[config.mk]
export PLATFORM = ihp-sg13g2
export DESIGN_NAME = brent_kung_pipe
export DESIGN_NICKNAME = d
export VERILOG_FILES = /design/src/rtl/brent_kung_pipe.sv
export SDC_FILE = /design/constraint.sdc
export NUM_CORES = 1
export LEC_CHECK = 0
export BUFFER_PORTS_ARGS = -buffer_cell sg13g2_buf_2
export CAP_MARGIN = 20
export CORE_ASPECT_RATIO = 0.75
export CORE_MARGIN = 20
export CORE_UTILIZATION = 57
export DETAILED_ROUTE_END_ITERATION = 10
export PLACE_DENSITY = 0.82
export SYNTH_ARGS = -nofsm -noshare
export SYNTH_HDL_FRONTEND = slang
export SYNTH_SLANG_ARGS = --single-unit
[constraint.sdc]
create_clock -name clk -period 1.2 [get_ports clk]
set_input_delay 0.3 -clock clk [delete_from_list [all_inputs] [get_ports clk]]
set_output_delay 0.3 -clock clk [all_outputs]
set_load 0.02 [all_outputs]
[src/rtl/brent_kung_pipe.sv]
// rtl/brent_kung_pipe.sv - pipelined Brent-Kung adder/subtractor with valid/ready flow control
// Up to three register slots: after g/p generation, after the up-sweep, and at the output.
module brent_kung_pipe #(
  parameter int WIDTH  = 12,
  parameter int STAGES = 2
) (
  input  logic               clk,
  input  logic               rst_n,
  input  logic [2*WIDTH-1:0] INPUTS,
  input  logic               cin,
  input  logic               sub,
  input  logic               in_valid,
  output logic               in_ready,
  output logic [WIDTH:0]     OUTS,
  output logic               ovf,
  output logic               out_valid,
  input  logic               out_ready
);
  localparam int L = $clog2(WIDTH);
  localparam int N = 1 << L;

  if (STAGES < 1 || STAGES > 3) begin : g_bad_stages
    $error("brent_kung_pipe: STAGES must be in 1..3");
  end
  if (WIDTH < 4 || WIDTH > 64) begin : g_bad_width
    $error("brent_kung_pipe: WIDTH must be in 4..64");
  end

  // Tree operands padded to a power of two; pad lanes hold g=0, p=0.
  typedef struct packed {
    logic [N-1:0]     g;
    logic [N-1:0]     p;
    logic [WIDTH-1:0] hp;
    logic             c0;
  } gp_t;

  function automatic gp_t gp_gen(input logic [2*WIDTH-1:0] ops, input logic ci, input logic sb);
    gp_t r;
    logic bi;
    r = '0;
    for (int i = 0; i < WIDTH; i++) begin
      bi      = ops[2*i+1] ^ sb;
      r.g[i]  = ops[2*i] & bi;
      r.p[i]  = ops[2*i] ^ bi;
      r.hp[i] = ops[2*i] ^ bi;
    end
    r.c0 = sb | ci;
    return r;
  endfunction

  function automatic gp_t up_sweep(input gp_t x);
    gp_t r;
    int  h;
    int  j;
    r = x;
    for (int lv = 0; lv < L; lv++) begin
      h = 1 << lv;
      for (int i = 0; i < N; i++) begin
        if (i % (2*h) == 2*h - 1) begin
          j      = (i >= h) ? i - h : 0;
          r.g[i] = r.g[i] | (r.p[i] & r.g[j]);
          r.p[i] = r.p[i] & r.p[j];
        end
      end
    end
    return r;
  endfunction

  // Down-sweep fills the remaining prefixes, then cin folds in as a final g|p&c0 per bit.
  function automatic logic [WIDTH+1:0] down_sum(input gp_t x);
    gp_t            r;
    logic [WIDTH:0] c;
    int             h;
    int             j;
    r = x;
    for (int lv = L - 2; lv >= 0; lv--) begin
      h = 1 << lv;
      for (int i = 0; i < N; i++) begin
        if (i >= 3*h - 1 && i % (2*h) == h - 1) begin
          j      = (i >= h) ? i - h : 0;
          r.g[i] = r.g[i] | (r.p[i] & r.g[j]);
          r.p[i] = r.p[i] & r.p[j];
        end
      end
    end
    c[0] = r.c0;
    for (int i = 0; i < WIDTH; i++) begin
      c[i+1] = r.g[i] | (r.p[i] & r.c0);
    end
    return {c[WIDTH] ^ c[WIDTH-1], c[WIDTH], r.hp ^ c[WIDTH-1:0]};
  endfunction

  gp_t              gen_d, a_d, up_d, b_d;
  logic             a_v, b_v;
  logic             a_ready, b_ready, o_ready;
  logic [WIDTH+1:0] fin_d;

  assign gen_d   = gp_gen(INPUTS, cin, sub);
  assign o_ready = !out_valid | out_ready;

  if (STAGES >= 3) begin : g_reg_gp
    logic va;
    gp_t  q;
    always_ff @(posedge clk or negedge rst_n) begin
      if (!rst_n)       va <= 1'b0;
      else if (a_ready) va <= in_valid;
    end
    always_ff @(posedge clk) begin
      if (a_ready && in_valid) q <= gen_d;
    end
    assign a_ready = !va | b_ready;
    assign a_v     = va;
    assign a_d     = q;
  end else begin : g_pass_gp
    assign a_ready = b_ready;
    assign a_v     = in_valid;
    assign a_d     = gen_d;
  end

  assign up_d = up_sweep(a_d);

  if (STAGES >= 2) begin : g_reg_up
    logic vb;
    gp_t  q;
    always_ff @(posedge clk or negedge rst_n) begin
      if (!rst_n)       vb <= 1'b0;
      else if (b_ready) vb <= a_v;
    end
    always_ff @(posedge clk) begin
      if (b_ready && a_v) q <= up_d;
    end
    assign b_ready = !vb | o_ready;
    assign b_v     = vb;
    assign b_d     = q;
  end else begin : g_pass_up
    assign b_ready = o_ready;
    assign b_v     = a_v;
    assign b_d     = up_d;
  end

  assign fin_d = down_sum(b_d);

  always_ff @(posedge clk or negedge rst_n) begin
    if (!rst_n) begin
      out_valid <= 1'b0;
      OUTS      <= '0;
      ovf       <= 1'b0;
    end else if (o_ready) begin
      out_valid <= b_v;
      if (b_v) {ovf, OUTS} <= fin_d;
    end
  end

  assign in_ready = a_ready;
endmodule
==> metrics.md, run 1 <==
| Metric | Value |
|---|---|
| Final period util | `92.04%` |
| Placeable core area | `8056 um2` |
| Crit path max fanout | `3` |
| Worst EP required | `900 ps` |
| Antenna Nets Post-Route | `0` |
| Synthesis-to-layout area growth | `20.38%` |
| Port bufs | `45` |
| CP top delay family | `buffers and inverters` |
| VDD IR max | `9.107 mV` |
| Crit. End Element | `output port` |
| Clock Skew | `3.980 ps` |
| Initial DRT Pass Iterations | `4` |
| Slowest CP cell | `dfrbpq_1` |
| Distinct cells, synth | `31` |
| First-pass GRT wire length | `13590 um` |
| CP max stage delay | `210 ps` |
| # fillers | `379` |
| Pwr Density | `713.8 nW/um2` |
| Crit path buffers/inverters | `2` |
| Worst-Margin Slew | `237.5 ps` |
| Register area share after synthesis | `47.28%` |
| Clock sink count | `47` |
| Initial antenna violation count | `0` |
| FP Rows | `20` |
| WP data arrival | `800 ps` |
| DR vias | `2220` |
| Cts hold-fix bufs | `0` |
| Worst Hold Slack | `239.6 ps` |
| Setup Fix Bufs, Post-CTS | `0` |
| Most frequent cells in the layout | `buf_2 (48), dfrbpq_1 (47), o21ai_1 (42)` |
| Total gr overflow | `0` |
| Max-cap viol count | `0` |
| Clk slew on worst S/H paths | `40 ps` |
| Final wirelength | `8451 um` |
| Synth Cell Area | `4870 um2` |
| CTS Buffer Depth | `2` |
| Total Die Area | `17610 um2` |
| Starting Density | `60.45%` |
| PostCTS Resize Cnt | `0` |
| Top_reg_cell synth | `dfrbpq_1` |
| Slew headroom | `90.53%` |
| Clock root buffer | `buf_4` |
| Final setup viols | `0` |
| CTS buffer count | `9` |
| Cells after synthesis | `294` |
| Vias in the first global route | `2412` |
| RSZ-0062 raised after global routing | `no` |
| Antenna diode count | `0` |
| WS Path Type | `reg -> out` |
| Vias per inst | `5.455` |
| Hold Crit Class | `in -> reg` |
| Fin util | `72.77%` |
| Ports | `46` |
| CTS tree | `done` |
| Die Y-Extent | `120.1 um` |
| Commonest non-fill, non-tap cell in the layout | `buf_2` |
| Share of cells above drive strength 1 | `16.46%` |
| Placer Congestion | `0.5026` |
| Max Fclk | `905.4 MHz` |
| Post-DP HPWL | `7081 um` |
| CP Cell Sequence | `nand3b_1, buf_1, buf_2` |
| Nature of the critical path startpoint | `flip-flop` |
| Wire per inst | `20.76 um` |
| Synth Area per Inst | `16.56 um2` |
| Tap Cells | `0` |
| Nets@finish | `438` |
| Final hold vios | `0` |
| Starting DRT DRC Count | `46` |
| GRT Total Usage | `6.785%` |
| Warning count from the yosys run | `1` |
| Die Span X | `146.7 um` |
| Synthesized flop and latch total | `47` |
| Minimum clock period | `1104 ps` |
| Slew Limit Fails | `0` |
| H-tree Lvls | `3` |
| Max-fanout violation count | `0` |
| Status | `finished, final reports clean` |
| Leakage | `172.5 nW` |
| Clock latency at the later pin of the worst-skew pair | `230 ps` |
| Remaining DRCs | `0` |
| Largest net degree at the start of global routing | `9` |
[through the flow]
step	setup TNS (ps)	cells	setup WS [ps]	cell area, um2	total power [W]
6_report	0	407	95.52	5862	0.004185
5_1_grt	0	407	15.06	5862	0.004360
4_1_cts	0	407	79.94	5862	0.004206
3_5_place_dp	-171.1	397	-56.82	5726	0.003617
3_3_place_gp	-34.66	397	-27.45	5726	0.003582
2_1_floorplan	0	324	76.18	5088	0.003244
[cell usage after synthesis (3+ instances only)]
cell	count	share of area (%)
a22oi_1	9	2.0
nand2_1	32	4.8
mux2_1	5	1.9
xnor2_1	24	7.2
or2_1	8	1.5
nand2b_1	11	2.0
nor2_1	3	0.45
nand3b_1	3	0.78
buf_2	4	0.75
nor2b_1	9	1.7
or3_1	3	0.78
and2_1	5	0.93
xor2_1	20	6.0
inv_1	20	2.2
a21o_1	6	1.6
o21ai_1	42	7.8
nand3_1	10	1.9
dfrbpq_1	47	47
a221oi_1	4	1.2
a21oi_1	14	2.6
[worst paths after layout]
kind	startpoint	to	slack, ps	cells past startpoint
min in group asynchronous	rst_n	OUTS[0]$_DFFE_PN0P_	490	2
setup / recovery	out_valid$_DFFE_PN0P_	in_ready	100	3
max in group asynchronous	rst_n	OUTS[5]$_DFFE_PN0P_	670	2
hold / removal	in_valid	b_v$_DFFE_PN0P_	240	2
setup reg to reg	b_d[36]$_DFFE_PP_	OUTS[11]$_DFFE_PN0P_	160	6
hold reg to reg	OUTS[0]$_DFFE_PN0P_	OUTS[0]$_DFFE_PN0P_	280	2
[final cells by class]
class | count | area [um2] | area share, %
clock inverter | 1 | 5.443 | 0.09285
tie | 31 | 225.0 | 3.838
inverter | 20 | 108.9 | 1.857
multi-input combinational | 215 | 2279 | 38.87
clock buffer | 9 | 130.6 | 2.228
sequential | 47 | 2302 | 39.28
timing repair buffer | 84 | 811.0 | 13.83
[where the power goes]
group | internal (W) | total [W] | switching [W]
sequential | 0.00255 | 0.00267 | 0.000126
clock | 0.000278 | 0.000600 | 0.000322
combinational | 0.000418 | 0.000912 | 0.000494
total | 0.00324 | 0.00418 | 0.000942
[registers in the layout, summed over array words and instances, names as in the netlist]
name and flops:
out_valid 1, b_v 1, ovf 1, b_d 31
OUTS 13
[kinds of logic after synthesis]
kind of cell              share of synthesized area (%)
buffers and inverters                             5.775
other                                            0.1490
muxes                                             2.273
DFF                                               47.28
and+or+nand+nor                                   15.91
AOI/OAI and AO/OA                                 15.49
xor gates and xnor gates                          13.12
[metal layers]
layer   track usage [%]  vias to the layer above  routed length [um]
Metal1                -                     1224                   -
Metal2            15.13                      966                4038
Metal3            12.29                       30                4314
Metal4          0.05404                        0                  99
Metal5                0                        -                   0
Power figures use the tool's default switching activity.
==> run 2, diff against run 1 <==
--- a/config.mk
+++ b/config.mk
@@ -9,9 +9,10 @@
 export CAP_MARGIN = 20
 export CORE_ASPECT_RATIO = 0.75
 export CORE_MARGIN = 20
-export CORE_UTILIZATION = 57
+export CORE_UTILIZATION = 58
+export CTS_BUF_LIST = sg13g2_buf_8
 export DETAILED_ROUTE_END_ITERATION = 10
-export PLACE_DENSITY = 0.82
+export PLACE_DENSITY = 0.83
 export SYNTH_ARGS = -nofsm -noshare
 export SYNTH_HDL_FRONTEND = slang
 export SYNTH_SLANG_ARGS = --single-unit
==> run 2 against run 1 <==
- clock power increased by 54%
- design area grew 1.4%
- clock skew down 2.0 ps
- flip-flop and latch count stayed put
- first-iteration DRC count increased by 89%
- maximum frequency decreased by 0.64%
- hold slack gained 42 ps
- via count rose by 2.2%
- critical path type is now in -> reg
- critical endpoint is now b_d[40]$_DFFE_PP_
- largest power group unchanged
==> metrics.md, run 2 (synthesis gave the netlist of run 1 again) <==
| Metric | Value |
|---|---|
| Starting DRT DRC Count | `87` |
| Total Die Area | `17400 um2` |
| Synthesis-to-layout area growth | `22.02%` |
| Final hold vios | `0` |
| Fin Setup TNS | `0 ps` |
| H-tree Lvls | `3` |
| Fin cells | `411` |
| Max-cap viol count | `0` |
| Crit. End Element | `flip-flop` |
| Vias in the first global route | `2302` |
| Port bufs | `45` |
| Sw Ratio | `21.85%` |
| Fin util | `74.43%` |
| Worst EP required | `1250 ps` |
| Leakage | `159.2 nW` |
| Combinational fraction of design power | `20.1%` |
| Commonest non-fill, non-tap cell in the layout | `buf_2` |
| Clock sink count | `47` |
| Post-DP HPWL | `7043 um` |
| Nature of the critical path startpoint | `primary input` |
| Final wirelength | `8495 um` |
| Pwr Density | `757.7 nW/um2` |
| Slew Limit Fails | `0` |
| DR vias | `2269` |
| Initial DRT Pass Iterations | `4` |
| Nets@finish | `442` |
| Tap Cells | `0` |
| Vias per inst | `5.521` |
| Setup Fix Bufs, Post-CTS | `0` |
| Worst-Margin Slew | `201.5 ps` |
| Starting Density | `61.00%` |
| RSZ-0062 raised after global routing | `no` |
| Remaining DRCs | `0` |
| Max reg flops | `31` |
| Placeable core area | `7983 um2` |
| Clock latency at the later pin of the worst-skew pair | `170 ps` |
| Clk slew on worst S/H paths | `30 ps` |
| VDD IR max | `7.982 mV` |
| Share of cells above drive strength 1 | `16.30%` |
| CTS Buffer Depth | `2` |
| CTS tree | `done` |
| Seq pwr share | `59.4%` |
| Die Y-Extent | `119.4 um` |
| Initial antenna violation count | `0` |
| Inst Count DP | `401` |
| FP Rows | `20` |
| Sw Pwr | `0.0009837 W` |
| Max Fclk | `899.6 MHz` |
| Largest net degree at the start of global routing | `9` |
| Worst Hold Slack | `282.0 ps` |
| Antenna diode count | `0` |
| WP data arrival | `1160 ps` |
| Place WS | `-69.85 ps` |
| Slew headroom | `91.96%` |
| Antenna Nets Post-Route | `0` |
| Clock power frac | `20.5%` |
| First-pass GRT wire length | `13540 um` |
| Die Span X | `145.8 um` |
| Most frequent cells in the layout | `buf_2 (51), dfrbpq_1 (47), o21ai_1 (42)` |
| # fillers | `388` |
| Cts hold-fix bufs | `0` |
| Final setup viols | `0` |
| Internal power | `0.003518 W` |
| CTS buffer count | `9` |
| Hold Crit Class | `reg -> reg` |
| Minimum clock period | `1112 ps` |
| PostCTS Resize Cnt | `0` |
| Total gr overflow | `0` |
| GRT Total Usage | `6.840%` |
| Final period util | `92.64%` |
| Max-fanout violation count | `0` |
| Status | `finished, final reports clean` |
| WS Path Type | `in -> reg` |
| Wire per inst | `20.67 um` |
| Worst Setup Slack, final | `88.36 ps` |
| Crit path max fanout | `8` |
| Placer Congestion | `0.4984` |
| Clock root buffer | `buf_8` |
| Ports | `46` |
| Clock Skew | `1.960 ps` |
run 2: cell types whose count changed in the layout (fill, tap and decap cells not counted), sizes merged:
cell  change
buf       +4
run 2: worst paths after layout:
| path | start | to | slack [ps] | cells after the start |
|---|---|---|---|---|
| setup / recovery | sub | b_d[40]$_DFFE_PP_ | 90 | 8 |
| hold / removal | OUTS[8]$_DFFE_PN0P_ | OUTS[8]$_DFFE_PN0P_ | 280 | 2 |
| setup reg to reg | b_d[20]$_DFFE_PP_ | OUTS[11]$_DFFE_PN0P_ | 180 | 6 |
| hold reg to reg | OUTS[8]$_DFFE_PN0P_ | OUTS[8]$_DFFE_PN0P_ | 280 | 2 |
| max in group asynchronous | rst_n | OUTS[6]$_DFFE_PN0P_ | 570 | 2 |
| min in group asynchronous | rst_n | OUTS[3]$_DFFE_PN0P_ | 360 | 1 |
run 2: final cells by class:
class	count	area, um2	area share, %
clock buffers	9	212.3	3.573
clock inverters	1	5.443	0.09160
inverters	20	108.9	1.832
multi-input cells	215	2279	38.35
flip-flops and latches	47	2302	38.75
tie cells	31	225.0	3.786
repair buffers	88	809.2	13.62
run 2: power groups by stage:
stage / clock [W] / sequential (W) / combinational [W]
6_report: 0.000921 / 0.00268 / 0.000905
5_1_grt: 0.000970 / 0.00270 / 0.000998
4_1_cts: 0.000932 / 0.00268 / 0.000914
3_5_place_dp: 0 / 0.00269 / 0.000908
3_3_place_gp: 0 / 0.00268 / 0.000887
2_1_floorplan: 0 / 0.00277 / 0.000477
run 2: worst max-delay path, cell delays in order:
cell      delay (ps)
buf_2            100
buf_8            110
nor2b_1          120
a22oi_1           90
nand2b_1         130
a221oi_1         170
a221oi_1          80
nor2_1            70
run 2: layer usage:
| layer | wire (um) | track usage (%) | part of all wire, % | up-vias |
|---|---|---|---|---|
| Metal5 | 0 | 0 | 0 | - |
| Metal4 | 149 | 0 | 1.8 | 0 |
| Metal3 | 4258 | 11.94 | 50 | 44 |
| Metal2 | 4088 | 15.91 | 48 | 999 |
| Metal1 | - | - | - | 1226 |
run 2: through the flow:
stage          cell area (um2)  power (W)
6_report                  5942   0.004502
5_1_grt                   5942   0.004670
4_1_cts                   5942   0.004525
3_5_place_dp              5724   0.003601
3_3_place_gp              5724   0.003571
2_1_floorplan             5088   0.003244
==> run 3, diff against run 2 <==
--- a/config.mk
+++ b/config.mk
@@ -5,11 +5,12 @@
 export SDC_FILE = /design/constraint.sdc
 export NUM_CORES = 1
 export LEC_CHECK = 0
+export ABC_AREA = 1
 export BUFFER_PORTS_ARGS = -buffer_cell sg13g2_buf_2
 export CAP_MARGIN = 20
 export CORE_ASPECT_RATIO = 0.75
 export CORE_MARGIN = 20
-export CORE_UTILIZATION = 58
+export CORE_UTILIZATION = 57
 export CTS_BUF_LIST = sg13g2_buf_8
 export DETAILED_ROUTE_END_ITERATION = 10
 export PLACE_DENSITY = 0.83
==> run 3 against run 2 <==
- sequential power down 1%
- worst setup slack better by 22 ps
- first-iteration DRC count fell by 16%
- core utilization shrank 0.40 points
- via count fell by 12%
- global-route usage decreased by 0.26 points
- non-clock buffer count fell by 17
- maximum frequency is 2.0% higher
- count of clock-buffer cells in the layout unchanged
- register-to-register slack got worse by 50 ps
- sequential share of layout area grew 3.8 points
- critical path type unchanged
==> metrics.md, run 3 <==
| Metric | Value |
|---|---|
| Max reg flops | `31` |
| Die Span X | `142.2 um` |
| Remaining DRCs | `0` |
| CTS buffer count | `9` |
| Wire per inst | `19.06 um` |
| Final wirelength | `7565 um` |
| Final setup viols | `0` |
| Seq pwr share | `60.5%` |
| Fin Setup TNS | `0 ps` |
| Slew Limit Fails | `0` |
| WP data arrival | `1140 ps` |
| WS Path Type | `in -> reg` |
| Distinct cells, synth | `24` |
| Warning count from the yosys run | `1` |
| Hold Crit Class | `reg -> reg` |
| Synthesis-to-layout area growth | `21.27%` |
| Initial DRT Pass Iterations | `4` |
| Register area share after synthesis | `51.61%` |
| Largest net degree at the start of global routing | `9` |
| Clock root buffer | `buf_8` |
| Initial antenna violation count | `0` |
| Synth Cell Area | `4462 um2` |
| Vias per inst | `5.018` |
| Synth Area per Inst | `15.18 um2` |
| Worst Hold Slack | `289.9 ps` |
| Status | `finished, final reports clean` |
| Starting DRT DRC Count | `73` |
| H-tree Lvls | `3` |
| Share of the synthesized area in the top cell type | `51.61%` |
| First-pass GRT wire length | `12360 um` |
| Worst-Margin Slew | `224.4 ps` |
| Yosys top cell by area | `dfrbpq_1` |
| Cts hold-fix bufs | `0` |
| Pwr Density | `807.4 nW/um2` |
| VDD IR max | `6.059 mV` |
| Sw Pwr | `0.0009546 W` |
| Tap Cells | `0` |
| Antenna diode count | `0` |
| Clock power frac | `21.2%` |
| Sw Ratio | `21.85%` |
| Clock Skew | `2.991 ps` |
| Synth top area cells | `dfrbpq_1 (52%), nand2_1 (12%), nor2_1 (5.9%), xnor2_1 (5.9%), a21oi_1 (5.3%)` |
| Final hold vios | `0` |
| Top_reg_cell synth | `dfrbpq_1` |
| Fin cells | `397` |
| Max-cap viol count | `0` |
| Placeable core area | `7308 um2` |
| Most frequent cells in the layout | `nand2_1 (71), buf_2 (48), dfrbpq_1 (47)` |
| RSZ-0062 raised after global routing | `no` |
| Inst Count DP | `387` |
| Antenna Nets Post-Route | `0` |
| Vias in the first global route | `2112` |
| Cells after synthesis | `294` |
| Total gr overflow | `0` |
| Minimum clock period | `1089 ps` |
| Combinational fraction of design power | `18.3%` |
| Slew headroom | `91.05%` |
| Nets@finish | `428` |
| Port bufs | `45` |
| CTS Buffer Depth | `2` |
| Clock latency at the later pin of the worst-skew pair | `170 ps` |
| Crit path max fanout | `7` |
| GRT Total Usage | `6.580%` |
| Commonest non-fill, non-tap cell in the layout | `nand2_1` |
| Count leader, synth | `nand2_1` |
| Synthesized flop and latch total | `47` |
| Share of cells above drive strength 1 | `16.37%` |
| Total Die Area | `16580 um2` |
| Multi-input gate area | `1872 um2` |
| Max-fanout violation count | `0` |
| FP Rows | `19` |
| Crit. End Element | `flip-flop` |
| Max Fclk | `917.9 MHz` |
| Worst Setup Slack, final | `110.6 ps` |
| CTS tree | `done` |
| Placer Congestion | `0.5090` |
| Leakage | `152.0 nW` |
| # fillers | `342` |
| Storage cell area | `2302 um2` |
| DR vias | `1992` |
| Place WS | `-39.24 ps` |
| Internal power | `0.003414 W` |
| Total power | `0.004369 W` |
| Die Y-Extent | `116.6 um` |
| Clk slew on worst S/H paths | `30 ps` |
| Clock sink count | `47` |
| Post-DP HPWL | `6133 um` |
| Nature of the critical path startpoint | `primary input` |
| Final period util | `90.79%` |
| Ports | `46` |
| Starting Density | `61.05%` |
| Commonest cells post-synth | `nand2_1 (72), dfrbpq_1 (47), nor2_1 (36), inv_1 (32), a21oi_1 (26)` |
| Worst EP required | `1250 ps` |
[run 3: area by class of cell]
type,count,share of cell area (%)
Sequential cell,47,42.56
Multi-Input combinational cell,206,34.61
Timing Repair Buffer,71,11.44
Tie cell,31,4.158
Clock buffer,9,3.924
Inverter,32,3.219
Clock inverter,1,0.1006
[run 3: worst paths after layout]
path                                       start                  end  slack (ps)  depth (start not counted)
max                                          sub    b_d[36]$_DFFE_PP_         110                         10
min in group asynchronous                  rst_n  OUTS[7]$_DFFE_PN0P_         300                          1
max in group asynchronous                  rst_n      ovf$_DFFE_PN0P_         610                          2
min reg2reg                  OUTS[4]$_DFFE_PN0P_  OUTS[4]$_DFFE_PN0P_         290                          2
max reg2reg                out_valid$_DFFE_PN0P_    b_d[12]$_DFFE_PP_         130                          7
min                          OUTS[4]$_DFFE_PN0P_  OUTS[4]$_DFFE_PN0P_         290                          2
[run 3: power groups by stage]
stage / Clock, W / Sequential [W] / Combinational, W
floorplan: 0 / 0.00272 / 0.000428
global placement: 0 / 0.00265 / 0.000787
detailed placement: 0 / 0.00266 / 0.000802
CTS: 0.000939 / 0.00265 / 0.000808
global route: 0.00100 / 0.00267 / 0.000901
finish: 0.000925 / 0.00264 / 0.000800
[run 3: worst max-delay path: stages]
cell and delay [ps]:
buf_2 110, buf_8 100, xnor2_1 110, nor2_1 100, nor2_1 60, nor2_1 140
nand2_2 80, nand2_1 50, nand2_1 50, nand2_1 30
[run 3: logic make-up (layout without fill, tap and decap cells)]
group           after synthesis  after routing  synth area share (%)
xor+xnor                     24             24                 7.808
buf+inv                      40            113                 6.344
compound gates               46             46                 9.841
flops                        47             47                 51.61
other cells                   1             31                0.1627
mux                           3              3                 1.220
simple gates                133            133                 23.02
[run 3: repair_timing]
item,4_1_cts,5_1_grt
setup buffers,0,0
setup endpoints to repair,0,1
resized for setup,0,1
endpoints found under the hold margin,0,0
[run 3: metrics by stage]
step	instance area, um2	utilization [%]
after floorplan	4679	-
after global placement	5189	71.00
after detailed placement	5189	71.00
after CTS	5407	73.98
after global routing	5411	74.03
final	5411	74.03
[run 3: per-layer routing]
metal	wire length (um)	part of all wire, %	up-vias	track usage (%)
Metal1	-	-	1136	-
Metal2	3817	50	841	15.60
Metal3	3678	49	15	11.17
Metal4	69	0.91	0	0
Metal5	0	0	-	0
